[src/rtl/serial_packet_transmit_pkg.sv]
// Shared constants and types for the 88-byte work-packet serial protocol.
// Used by both the transmit and the receive side.
package serial_packet_transmit_pkg;

    localparam int unsigned PACKET_BYTES      = 88;
    localparam int unsigned PACKET_W          = PACKET_BYTES * 8;
    localparam int unsigned DATA_W            = 608;
    localparam int unsigned FIELD_W           = 32;
    localparam int unsigned DATA_MSB          = 703;
    localparam int unsigned NONCE_MSB         = 95;
    localparam int unsigned TARGET0_MSB       = 63;
    localparam int unsigned TARGET1_MSB       = 31;
    localparam int unsigned BYTE_CNT_W        = 7;
    localparam int unsigned DEF_GUARD_CYCLES  = 2;
    localparam int unsigned DEF_GAP_CYCLES    = 16;
    localparam int unsigned UART_CLKS_PER_BIT = 4;

    typedef enum logic [2:0] {
        ST_IDLE,
        ST_LOAD,
        ST_GUARD,
        ST_READY,
        ST_GAP
    } tx_state_e;

    // Field order matches the on-wire byte order: data first, target1 last.
    typedef struct packed {
        logic [DATA_W-1:0]  data;
        logic [FIELD_W-1:0] nonce;
        logic [FIELD_W-1:0] target0;
        logic [FIELD_W-1:0] target1;
    } work_packet_t;

endpackage

[src/rtl/uart_transmitter.sv]
// 8N1 UART transmitter, LSB-first bits. No reset: every counter runs down
// to idle on its own, so a byte in flight always completes.
module uart_transmitter
    import serial_packet_transmit_pkg::*;
#(
    parameter int unsigned CLKS_PER_BIT = UART_CLKS_PER_BIT
) (
    input  logic       clk,
    input  logic       rx_new_byte,
    input  logic [7:0] rx_byte,
    output logic       uart_tx,
    output logic       tx_ready
);

    localparam int unsigned BAUD_W = $clog2(CLKS_PER_BIT + 1);

    logic [9:0]        shifter, shifter_nxt;
    logic [3:0]        bits_left, bits_left_nxt;
    logic [BAUD_W-1:0] baud_cnt, baud_cnt_nxt;
    logic              line_low;

    // Frame is {stop, byte, start}; shifted out from bit 0.
    always_comb begin
        shifter_nxt   = shifter;
        bits_left_nxt = bits_left;
        baud_cnt_nxt  = baud_cnt;
        if (bits_left == 4'd0) begin
            if (rx_new_byte) begin
                shifter_nxt   = {1'b1, rx_byte, 1'b0};
                bits_left_nxt = 4'd10;
                baud_cnt_nxt  = '0;
            end
        end else if (baud_cnt == BAUD_W'(CLKS_PER_BIT - 1)) begin
            baud_cnt_nxt  = '0;
            shifter_nxt   = {1'b1, shifter[9:1]};
            bits_left_nxt = bits_left - 4'd1;
        end else begin
            baud_cnt_nxt = baud_cnt + BAUD_W'(1);
        end
    end

    always_ff @(posedge clk) begin
        shifter   <= shifter_nxt;
        bits_left <= bits_left_nxt;
        baud_cnt  <= baud_cnt_nxt;
        line_low  <= (bits_left_nxt != 4'd0) && !shifter_nxt[0];
        tx_ready  <= (bits_left_nxt == 4'd0);
    end

    // Stored inverted so a zeroed register idles the line high.
    assign uart_tx = ~line_low;

endmodule

[src/rtl/serial_packet_transmit.sv]
// Captures a 704-bit work packet on send and serializes it byte by byte,
// byte 0 = data[607:600] first, through uart_transmitter.
module serial_packet_transmit
    import serial_packet_transmit_pkg::*;
#(
    parameter int unsigned GUARD_CYCLES = DEF_GUARD_CYCLES,
    parameter int unsigned GAP_CYCLES   = DEF_GAP_CYCLES
) (
    input  logic               clk,
    input  logic               reset,
    input  logic               send,
    input  logic [DATA_W-1:0]  data,
    input  logic [FIELD_W-1:0] nonce,
    input  logic [FIELD_W-1:0] target0,
    input  logic [FIELD_W-1:0] target1,
    output logic               TxD,
    output logic               busy,
    output logic               done
);

    localparam int unsigned WAIT_W = $clog2(GAP_CYCLES + GUARD_CYCLES + 1);

    tx_state_e               state;
    logic [PACKET_W-1:0]     capture;
    logic [BYTE_CNT_W-1:0]   byte_cnt;
    logic [WAIT_W-1:0]       wait_cnt;
    logic                    start;
    logic [7:0]              out_byte;
    logic                    tx_ready;
    work_packet_t            fields;

    assign fields = '{data: data, nonce: nonce, target0: target0, target1: target1};

    always_ff @(posedge clk) begin
        if (reset) begin
            state    <= ST_IDLE;
            busy     <= 1'b0;
            done     <= 1'b0;
            start    <= 1'b0;
            byte_cnt <= '0;
            wait_cnt <= '0;
        end else begin
            start <= 1'b0;
            done  <= 1'b0;
            case (state)
                ST_IDLE: begin
                    // A send coinciding with the done pulse is not taken.
                    if (send && !done) begin
                        capture  <= fields;
                        byte_cnt <= '0;
                        busy     <= 1'b1;
                        state    <= ST_LOAD;
                    end
                end
                ST_LOAD: begin
                    if (tx_ready) begin
                        out_byte <= capture[DATA_MSB -: 8];
                        start    <= 1'b1;
                        capture  <= {capture[PACKET_W-9:0], 8'h00};
                        byte_cnt <= byte_cnt + BYTE_CNT_W'(1);
                        wait_cnt <= '0;
                        state    <= ST_GUARD;
                    end
                end
                ST_GUARD: begin
                    // Gives the UART time to drop tx_ready after the start pulse.
                    if (wait_cnt == WAIT_W'(GUARD_CYCLES - 1)) begin
                        wait_cnt <= '0;
                        state    <= ST_READY;
                    end else begin
                        wait_cnt <= wait_cnt + WAIT_W'(1);
                    end
                end
                ST_READY: begin
                    if (tx_ready) begin
                        wait_cnt <= '0;
                        state    <= (byte_cnt == BYTE_CNT_W'(PACKET_BYTES)) ? ST_GAP : ST_LOAD;
                    end
                end
                ST_GAP: begin
                    if (wait_cnt == WAIT_W'(GAP_CYCLES - 1)) begin
                        wait_cnt <= '0;
                        done     <= 1'b1;
                        busy     <= 1'b0;
                        state    <= ST_IDLE;
                    end else begin
                        wait_cnt <= wait_cnt + WAIT_W'(1);
                    end
                end
                default: state <= ST_IDLE;
            endcase
        end
    end

    uart_transmitter #(
        .CLKS_PER_BIT(UART_CLKS_PER_BIT)
    ) utx (
        .clk        (clk),
        .rx_new_byte(start),
        .rx_byte    (out_byte),
        .uart_tx    (TxD),
        .tx_ready   (tx_ready)
    );

endmodule

[config.mk]
export PLATFORM = ihp-sg13g2
export DESIGN_NAME = serial_packet_transmit
export DESIGN_NICKNAME = d
export VERILOG_FILES = /design/src/rtl/serial_packet_transmit_pkg.sv /design/src/rtl/uart_transmitter.sv /design/src/rtl/serial_packet_transmit.sv
export SDC_FILE = /design/constraint.sdc
export NUM_CORES = 1
export LEC_CHECK = 0
export ABC_CLOCK_PERIOD_IN_PS = 2100
export BUFFER_PORTS_ARGS = -buffer_cell sg13g2_buf_2
export CAP_MARGIN = 5
export CORE_UTILIZATION = 60
export CTS_CLUSTER_SIZE = 6
export DETAILED_ROUTE_END_ITERATION = 10
export HOLD_SLACK_MARGIN = 0.02
export PLACE_DENSITY = 0.86
export SLEW_MARGIN = 20
export SYNTH_ARGS = -nofsm -noshare
export SYNTH_HDL_FRONTEND = slang
export SYNTH_SLANG_ARGS = --single-unit
[constraint.sdc]
create_clock -name clk -period 2.1 [get_ports clk]
set_input_delay 0.525 -clock clk [delete_from_list [all_inputs] [get_ports clk]]
set_output_delay 0.525 -clock clk [all_outputs]
set_load 0.02 [all_outputs]
==> flow_summary.yaml, run 1 <==
status:
  status: "finished, violations left"
  failed_checks: "max-fanout violations"
setup_path:
  critPathCaptureType: "flip-flop"
  critPathRequiredTime_ns: 2.36
  critical_path.top_delay_family: "buffers and inverters"
  cp_cell_sequence: "or2_1, nor2_2, buf_8, buf_2, buf_1, buf_1, mux2_1, mux2_1"
  crit_buf_inv: 4
  worst_setup_path_start_kind: "flip-flop"
  rr_endpoint: "capture[700]"
  crit_arrival_ns: 1.95
  reg2reg_depth: 8
  timing.rr.start: "state[1]"
  timing.critical_path.slowest_cell_delay_ns: 0.24
  crit_type: "flip-flop to flip-flop"
  regToRegSetupSlack_ns: 0.41
  critical-path-slowest-cell: "sg13g2_buf_1"
  critPathMaxFanout: 8
route:
  vias_per_cell: 5.45
  wl_metal2_mm: 71.6
  highest_layer: "Metal5"
  drt.antenna.violating_nets: 0
  drt-pass1-iter-count: 4
  drc: 0
  routed_wirelength_mm: 139
  routedWlPerCell_um: 32.6
  wl_metal3_mm: 64.8
  detailroute.wirelength.metal4_mm: 2.58
  vias: 23300
  dr.first_iter.drc_count: 1087
final_layout:
  finalNetCount: 4975
  share_of_post_route_cells_with_drive_strength_above_1_pct: 22.7
  insertedDiodeCount: 0
  postLayoutCoreUtil_pct: 77.1
  areaGrowthSynthToFinish_pct: 26.5
timing:
  tightest_slew_ns: 0.278
  timing_max_transition_violations_final: 0
  worst_clock_skew_ns: 0.00670
  finalSetupViolCount: 0
  fmax_mhz: 592
  timing.final.crit_share_pct: 80.4
  timing.max_slew.rel_slack_pct: 88.9
  fanout_violations: 1
  grt_setup_unrepaired: "false"
  final_hold_viol_count: 0
  finalSetupTns_ns: 0
  finalCriticalPeriod_ns: 1.69
floorplanning:
  area_of_the_die_sq_mm: 0.139
  rows: 88
  num_tap_cells: 0
  die_width_um: 373
  design.core.area_sq_mm: 0.112
  fp.dieH_um: 373
  design.portCount: 710
  start_util_pct: 61.0
worst_hold_path:
  worstHoldStart: "utx.baud_cnt[2]"
  hold_end: "utx.baud_cnt[2]"
  worstHoldPathCells: 2
  timing.hold.worst.class: "flip-flop to flip-flop"
run:
  max_cap_viol_count: 0
clocking:
  cts-hold-fix-buffers: 0
  insertion_delay_ns: 0.39
  cts_root_buffer: "sg13g2_buf_16"
  cts-buffers-inserted: 174
  cts_repair_resize_count: 0
  htree_num_levels: 5
  max-clock-path-buffers: 4
  clock-sinks: 749
  postCtsSetupRepairBufs: 0
  clkTransAtPathRegs_ns: 0.02
  cts_tree: "done"
global_route:
  grt_antenna_before_repair: 3
  grt_pass1_vias: 25900
  grt_remaining_overflow: 0
  grt_pass1_wl_mm: 200
  grtUsageTotal_pct: 12.6
  grt_start_max_net_pins: 17
power_and_ir_drop:
  irDropWorstVdd_mv: 32.6
  p_leak_nw: 2420
  power.density_mw_per_mm2: 739
synthesis:
  yosys_most_used_dff: "sg13g2_dfrbpq_1"
  leading_cell_types_by_count_after_synthesis: "sg13g2_mux2_1 (1416), sg13g2_dfrbpq_1 (749), sg13g2_buf_2 (89), sg13g2_buf_16 (70), sg13g2_o21ai_1 (25)"
  yosysSeqAreaShare_pct: 53.6
  post_synth_num_cell_types: 35
  synth_area_sq_mm: 0.0685
  synth_top_area_cell: "sg13g2_dfrbpq_1"
  average_footprint_of_a_synthesized_cell_sq_um: 27.1
  synthMostInstantiatedCell: "sg13g2_mux2_1"
  synthesis_warnings: 1
  dominant_cells_by_area_after_synthesis: "sg13g2_dfrbpq_1 (54%), sg13g2_mux2_1 (38%), sg13g2_buf_16 (4.6%)"
  ys_seq_elements: 749
  syn-instance-count: 2531
  post-synth-top-area-fraction_pct: 53.6
placed_design:
  port_buffers: 709
  gp_routability_congestion: 0.620
  place_hpwl_mm: 110
per-layer routing:
metal   global-route usage [%]  up-vias
Metal1                       -    12500
Metal2                    29.6    10400
Metal3                    21.4      301
Metal4                   0.232       10
Metal5                       0        -
stage by stage:
| step | power (mW) | std cells | instance area [sq um] | setup slack (ns) | hold slack [ns] |
|---|---|---|---|---|---|
| detailed placement | 46.5 | 4092 | 78600 | 0.232 | 0.271 |
| finish | 64.0 | 4270 | 86600 | 0.412 | 0.278 |
| floorplan | 43.9 | 3279 | 73900 | 0.591 | 0.252 |
| global route | 66.2 | 4270 | 86600 | 0.285 | 0.270 |
| global placement | 46.1 | 4092 | 78600 | 0.261 | 0.266 |
| CTS | 64.1 | 4270 | 86600 | 0.402 | 0.264 |
worst register-to-register path: stages, from the launching register on:
cell and delay (ns):
sg13g2_dfrbpq_1 0.23, sg13g2_or2_1 0.19, sg13g2_nor2_2 0.11, sg13g2_buf_8 0.12, sg13g2_buf_2 0.14, sg13g2_buf_1 0.13
sg13g2_buf_1 0.24, sg13g2_mux2_1 0.23, sg13g2_mux2_1 0.17
final cells by class:
class / instances / area [sq um]
clock buffers: 177 / 8030
repair buffers: 1006 / 9100
clock inverters: 1 / 5.44
inverters: 18 / 99.8
multi-input cells: 1570 / 27200
flip-flops and latches: 749 / 36700
tie cells: 749 / 5440
fillers: 3962 / 25700
flip-flops by register name, indices dropped and copies added, names as in the netlist:
register / flops
busy: 1
utx.tx_ready: 1
capture: 704
utx.bits_left: 4
start: 1
utx.shifter: 10
state: 3
done: 1
out_byte: 8
wait_cnt: 5
utx.baud_cnt: 3
byte_cnt: 7
utx.line_low: 1
logic make-up after synthesis:
kind of cell           count (synthesis)  synth area share (%)
multiplexers                        1416                  37.5
flip-flops                           749                  53.6
AND/OR/NAND/NOR                       95                  1.35
AO/OA/AOI/OAI                         58                 0.874
other                                  1                0.0106
XOR/XNOR                               1                0.0212
buffers and inverters                211                  6.64
cells in the final DEF (no fill, tap or decap), drive strengths merged:
master | Yosys | final
inv | 18 | 19
o21ai | 25 | 25
nor2 | 13 | 13
nand2b | 8 | 8
buf | 193 | 1183
and2 | 6 | 6
a22oi | 9 | 9
and3 | 1 | 1
or4 | 3 | 3
nand4 | 1 | 1
a21oi | 11 | 11
nor3 | 15 | 15
nand3 | 7 | 7
dfrbpq | 749 | 749
mux2 | 1416 | 1416
xnor2 | 1 | 1
a21o | 8 | 8
and4 | 2 | 2
or3 | 2 | 2
nor4 | 6 | 6
a221oi | 5 | 5
or2 | 3 | 3
nor2b | 19 | 19
nand3b | 3 | 3
tiehi | 1 | 749
nand2 | 6 | 6
worst max path at each step:
stage                         from           end  slack (ns)  depth (start not counted)
after CTS                 state[1]  capture[585]        0.40                          8
after floorplan               send  capture[100]        0.59                          8
after global placement        send  capture[537]        0.26                          9
after global routing      state[1]  capture[700]        0.28                          8
after detailed placement      send  capture[305]        0.23                          9
final                     state[1]  capture[700]        0.41                          8
report_power, final:
| part | internal, mW | switching [mW] | total [mW] |
|---|---|---|---|
| clock network | 12.2 | 5.00 | 17.2 |
| logic | 9.77 | 5.23 | 15.0 |
| registers | 29.0 | 2.73 | 31.7 |
(Power assumes the default switching activity.)
==> inputs of run 2 (changes only) <==
--- a/config.mk
+++ b/config.mk
@@ -5,14 +5,14 @@
 export SDC_FILE = /design/constraint.sdc
 export NUM_CORES = 1
 export LEC_CHECK = 0
-export ABC_CLOCK_PERIOD_IN_PS = 2100
+export ABC_CLOCK_PERIOD_IN_PS = 1600
 export BUFFER_PORTS_ARGS = -buffer_cell sg13g2_buf_2
 export CAP_MARGIN = 5
-export CORE_UTILIZATION = 60
+export CORE_UTILIZATION = 57
 export CTS_CLUSTER_SIZE = 6
 export DETAILED_ROUTE_END_ITERATION = 10
 export HOLD_SLACK_MARGIN = 0.02
-export PLACE_DENSITY = 0.86
+export PLACE_DENSITY = 0.82
 export SLEW_MARGIN = 20
 export SYNTH_ARGS = -nofsm -noshare
 export SYNTH_HDL_FRONTEND = slang
==> constraint.sdc (replaced) <==
create_clock -name clk -period 1.6 [get_ports clk]
set_input_delay 0.4 -clock clk [delete_from_list [all_inputs] [get_ports clk]]
set_output_delay 0.4 -clock clk [all_outputs]
set_load 0.02 [all_outputs]
==> flow_summary.yaml, run 2 (synthesis gave the netlist of run 1 again) <==
timing:
  fmax_mhz: 657
  timing.max_slew.rel_slack_pct: 89.3
  grt_setup_unrepaired: "false"
  finalSetupViolCount: 0
  finalCriticalPeriod_ns: 1.52
  worst_clock_skew_ns: 0.00909
  timing.final.crit_share_pct: 95.1
  final_hold_viol_count: 0
  timing_max_transition_violations_final: 0
  worst_slack_ns: 0.0778
  fanout_violations: 1
  tightest_slew_ns: 0.268
final_layout:
  insertedDiodeCount: 0
  reg.largest.list: "capture (704), utx.shifter (10), out_byte (8)"
  largest_register_ff_count: 704
  layout.filler_cells: 4477
  postLayoutCoreUtil_pct: 74.3
  mostFrequentLayoutCell: "sg13g2_mux2_1"
  registers.top_by_ff_count: "capture"
  share_of_post_route_cells_with_drive_strength_above_1_pct: 25.5
  layout.cells.most_common_list: "sg13g2_mux2_1 (1416), sg13g2_buf_2 (771), sg13g2_tiehi (749)"
  finalNetCount: 4999
  areaGrowthSynthToFinish_pct: 29.1
power_and_ir_drop:
  p_leak_nw: 2770
  irDropWorstVdd_mv: 15.8
  power.density_mw_per_mm2: 967
global_route:
  grt_antenna_before_repair: 0
  globalRoute.busiestLayer: "Metal2"
  grtUsageTotal_pct: 12.0
  grt_pass1_wl_mm: 199
  gr-usage-metal3_pct: 20.4
  grt_start_max_net_pins: 17
  grt_remaining_overflow: 0
  grt_pass1_vias: 26000
  grt.metal2_usage_pct: 28.2
  globalRoutemetal4Util_pct: 0.0749
worst_hold_path:
  timing.hold.worst.class: "input pin to flip-flop"
placed_design:
  place_hpwl_mm: 111
  gp_routability_congestion: 0.609
  post_place_setup_slack_ns: -0.222
  port_buffers: 709
setup_path:
  critical_path.top_delay_family: "buffers and inverters"
  critPathMaxFanout: 8
  crit_buf_inv: 5
  crit_arrival_ns: 1.79
  crit_type: "flip-flop to flip-flop"
  critPathRequiredTime_ns: 1.87
  critPathCaptureType: "flip-flop"
  timing.critical_path.slowest_cell_delay_ns: 0.21
  critical-path-slowest-cell: "sg13g2_dfrbpq_2"
  cp_cell_sequence: "or2_2, nor2_2, buf_8, buf_8, buf_16, buf_2, buf_2, mux2_1, mux2_1"
  worst_setup_path_start_kind: "flip-flop"
clocking:
  clkTransAtPathRegs_ns: 0.02
  cts-hold-fix-buffers: 0
  cts-buffers-inserted: 174
  htree_num_levels: 5
  cts_tree: "done"
  clock-sinks: 749
  max-clock-path-buffers: 4
  cts_root_buffer: "sg13g2_buf_16"
  insertion_delay_ns: 0.40
route:
  drc: 0
  vias: 23100
  dr.first_iter.drc_count: 1102
  vias_per_cell: 5.38
  routed_wirelength_mm: 139
  drt.antenna.violating_nets: 0
  routedWlPerCell_um: 32.3
  drt-pass1-iter-count: 5
run:
  max_cap_viol_count: 0
status:
  status: "finished, violations left"
  failed_checks: "max-fanout violations"
floorplanning:
  area_of_the_die_sq_mm: 0.146
  num_tap_cells: 0
  design.core.area_sq_mm: 0.119
  design.portCount: 710
  fp.dieH_um: 382
  die_width_um: 382
  rows: 91
  start_util_pct: 57.5
## run 2: cell types whose count changed in the layout (fill, tap and decap cells not counted), sizes merged
cell | previous run | this run
buf | 1183 | 1207
## run 2: metal layers
layer | vias to the layer above | wire [um] | part of all wire [%]
Metal1 | 12600 | - | -
Metal2 | 10300 | 72300 | 52
Metal3 | 219 | 64700 | 47
Metal4 | 6 | 1780 | 1.3
Metal5 | - | 17 | 0.012
## run 2: worst register-to-register path, stage delays in order (launching register included)
cell and delay (ns):
sg13g2_dfrbpq_2 0.21, sg13g2_or2_2 0.17, sg13g2_nor2_2 0.10, sg13g2_buf_8 0.13, sg13g2_buf_8 0.11, sg13g2_buf_16 0.08, sg13g2_buf_2 0.14, sg13g2_buf_2 0.13
sg13g2_mux2_1 0.20, sg13g2_mux2_1 0.14
## run 2: cell type report
class | instances | area [sq um] | area share, %
Tie cell | 749 | 5440 | 6.15
Timing Repair Buffer | 1030 | 10900 | 12.3
Inverter | 18 | 99.8 | 0.113
Clock buffer | 177 | 8030 | 9.08
Sequential cell | 749 | 36700 | 41.5
Clock inverter | 1 | 5.44 | 0.00616
Multi-Input combinational cell | 1570 | 27200 | 30.8
## run 2: worst paths after layout
kind | depth (start not counted) | slack (ns) | startpoint | to
setup reg to reg | 9 | 0.08 | state[1] | capture[209]
setup / recovery | 9 | 0.08 | state[1] | capture[209]
hold reg to reg | 1 | 0.29 | utx.shifter[9] | utx.shifter[9]
hold / removal | 3 | 0.27 | target1[4] | capture[4]
## run 2: repair_timing
| item | CTS | global route |
|---|---|---|
| pin swaps | 1 | 1 |
| setup buffers | 1 | 1 |
| gates resized for setup | 9 | 5 |
| endpoints found under the setup margin | 105 | 86 |
## run 2: per-stage QoR
| stage | hold WS, ns | power (mW) | std cells | TNS [ns] | cell area (sq um) |
|---|---|---|---|---|---|
| 2_1_floorplan | 0.252 | 57.7 | 3279 | 0 | 73900 |
| 3_3_place_gp | 0.266 | 62.1 | 4109 | -0.138 | 80300 |
| 3_5_place_dp | 0.276 | 62.7 | 4114 | -16.02 | 80300 |
| 4_1_cts | 0.186 | 85.7 | 4293 | 0 | 88400 |
| 5_1_grt | 0.198 | 88.5 | 4294 | 0 | 88400 |
| 6_report | 0.271 | 85.4 | 4294 | 0 | 88400 |
## run 2: power breakdown
| part | switching [mW] | internal, mW | total [mW] |
|---|---|---|---|
| logic | 7.06 | 14.2 | 21.3 |
| registers | 3.50 | 38.0 | 41.5 |
| clock network | 6.60 | 16.1 | 22.7 |
==> inputs of run 3 (changes only) <==
==> constraint.sdc (replaced) <==
create_clock -name clk -period 1.6 [get_ports clk]
set_input_delay 0.16 -clock clk [delete_from_list [all_inputs] [get_ports clk]]
set_output_delay 0.16 -clock clk [all_outputs]
set_load 0.02 [all_outputs]
==> flow_summary.yaml, run 3 (synthesis gave the netlist of run 1 again) <==
timing:
  worst_clock_skew_ns: 0.0157
  final_hold_viol_count: 0
  finalCriticalPeriod_ns: 1.56
  timing.max_slew.rel_slack_pct: 89.1
  finalHoldWorstSlack_ns: 0.0686
  timing.final.crit_share_pct: 97.5
  tightest_slew_ns: 0.274
  worst_slack_ns: 0.0402
  fanout_violations: 1
  grt_setup_unrepaired: "true"
  fmax_mhz: 641
  finalSetupViolCount: 0
  timing_max_transition_violations_final: 0
global_route:
  grt_antenna_before_repair: 2
  grtUsageTotal_pct: 15.7
  grt_start_max_net_pins: 17
  grt_pass1_vias: 30100
  grt_pass1_wl_mm: 256
  grt_remaining_overflow: 0
power_and_ir_drop:
  share_clk_of_total_power_pct: 26.4
  power_switching_share_pct: 22.6
  power_report.internal_total_mw: 68.3
  seqPwrFrac_pct: 48.0
  irDropWorstVdd_mv: 15.5
  share_comb_of_total_power_pct: 25.6
  power.density_mw_per_mm2: 913
  p_leak_nw: 2500
  power.switching_mw: 20.0
clocking:
  insertion_delay_ns: 0.41
  max-clock-path-buffers: 4
  htree_num_levels: 5
  cts-buffers-inserted: 174
  clkTransAtPathRegs_ns: 0.02
  cts_root_buffer: "sg13g2_buf_16"
  cts_tree: "done"
  clock-sinks: 749
setup_path:
  crit_type: "flip-flop to flip-flop"
  worst_setup_path_start_kind: "flip-flop"
  critical_path.top_delay_family: "buffers and inverters"
  timing.critical_path.slowest_cell_delay_ns: 0.22
  crit_arrival_ns: 1.83
  crit_buf_inv: 5
  critPathMaxFanout: 8
  critical-path-slowest-cell: "sg13g2_dfrbpq_1"
  cp_cell_sequence: "inv_2, mux2_1, nor3_2, buf_8, buf_8, buf_2, buf_2, mux2_1"
  critPathRequiredTime_ns: 1.87
  critPathCaptureType: "flip-flop"
route:
  vias: 29300
  dr.first_iter.drc_count: 2444
  vias_per_cell: 6.02
  drc: 0
  routed_wirelength_mm: 187
  detailroute.wirelength.metal4_mm: 10.1
  wl_metal3_mm: 73.7
  wl_metal2_mm: 103
  drt-pass1-iter-count: 7
  highest_layer: "Metal5"
  drt.antenna.violating_nets: 0
  routedWlPerCell_um: 38.6
placed_design:
  post_place_setup_slack_ns: -0.0443
  place_hpwl_mm: 111
  gp_routability_congestion: 0.609
  port_buffers: 709
  numPlacedInstances: 4111
status:
  failed_checks: "max-fanout violations"
  status: "finished, violations left"
floorplanning:
  design.portCount: 710
  fp.dieH_um: 382
  start_util_pct: 57.5
  area_of_the_die_sq_mm: 0.146
  num_tap_cells: 0
  design.core.area_sq_mm: 0.119
  die_width_um: 382
  rows: 91
final_layout:
  layout.cells.most_common_list: "sg13g2_mux2_1 (1416), sg13g2_buf_2 (797), sg13g2_dfrbpq_1 (749), sg13g2_tiehi (749), sg13g2_dlygate4sd3_1 (567)"
  mostFrequentLayoutCell: "sg13g2_mux2_1"
  insertedDiodeCount: 0
  share_of_post_route_cells_with_drive_strength_above_1_pct: 21.5
  largest_register_ff_count: 704
  reg.largest.list: "capture (704), utx.shifter (10), out_byte (8)"
  instances_no_fill: 4859
  registers.top_by_ff_count: "capture"
  finalNetCount: 5564
  areaGrowthSynthToFinish_pct: 41.1
  postLayoutCoreUtil_pct: 81.1
worst_hold_path:
  timing.hold.worst.class: "input pin to flip-flop"
run:
  max_cap_viol_count: 0
==> run 3: cell count changes in the layout (fill, tap and decap cells not counted), sizes merged <==
| cell | previous run | this run |
|---|---|---|
| buf | 1207 | 1205 |
| dlygate4sd3 | 0 | 567 |
==> run 3: layout make-up <==
type	count	area, sq um
fill	3525	22500
tie	749	5440
sequential	749	36700
multi-input combinational	1570	27200
clock buffer	177	8030
clock inverter	1	5.44
inverter	18	99.8
timing repair buffer	1595	19100
==> run 3: what timing repair did <==
item | 4_1_cts | 5_1_grt
endpoints found under the hold margin | 560 | 7
setup buffers | 0 | 3
endpoints found under the setup margin | 19 | 93
pin swaps | 0 | 3
gates cloned | 0 | 0
hold buffers | 560 | 7
gates resized for setup | 3 | 14
==> run 3: final timing paths <==
kind              slack (ns)               to  depth (start not counted)            start
setup / recovery        0.04     capture[390]                          8         state[0]
hold / removal          0.07     capture[179]                          3         data[83]
setup reg to reg        0.04     capture[390]                          8         state[0]
hold reg to reg         0.27  utx.baud_cnt[2]                          2  utx.baud_cnt[2]
==> run 3: stage by stage <==
stage	setup TNS [ns]	power (mW)	cell area [sq um]
after floorplan	0	57.7	73900
after global placement	0	61.2	79200
after detailed placement	-0.499	61.8	79200
after CTS	0	85.7	96400
after global routing	-0.336	90.7	96600
final	0	88.2	96600
==> run 3: power by group through the flow <==
stage	clock [mW]	sequential, mW	combinational, mW
after floorplan	0	40.1	17.6
after global routing	23.9	43.0	23.8
after detailed placement	0	41.9	19.9
after CTS	22.8	41.8	21.2
after global placement	0	41.7	19.6
final	23.3	42.4	22.6
==> run 3: per-layer routing <==
layer,up-vias,track usage [%]
Metal3,1176,22.1
Metal2,14400,41.4
Metal4,6,0.991
Metal5,-,0.101
Metal1,13700,-
==> run 3: tightest hold or removal path, stage by stage <==
cell	delay (ns)
sg13g2_buf_2	0.05
sg13g2_mux2_1	0.10
sg13g2_mux2_1	0.09
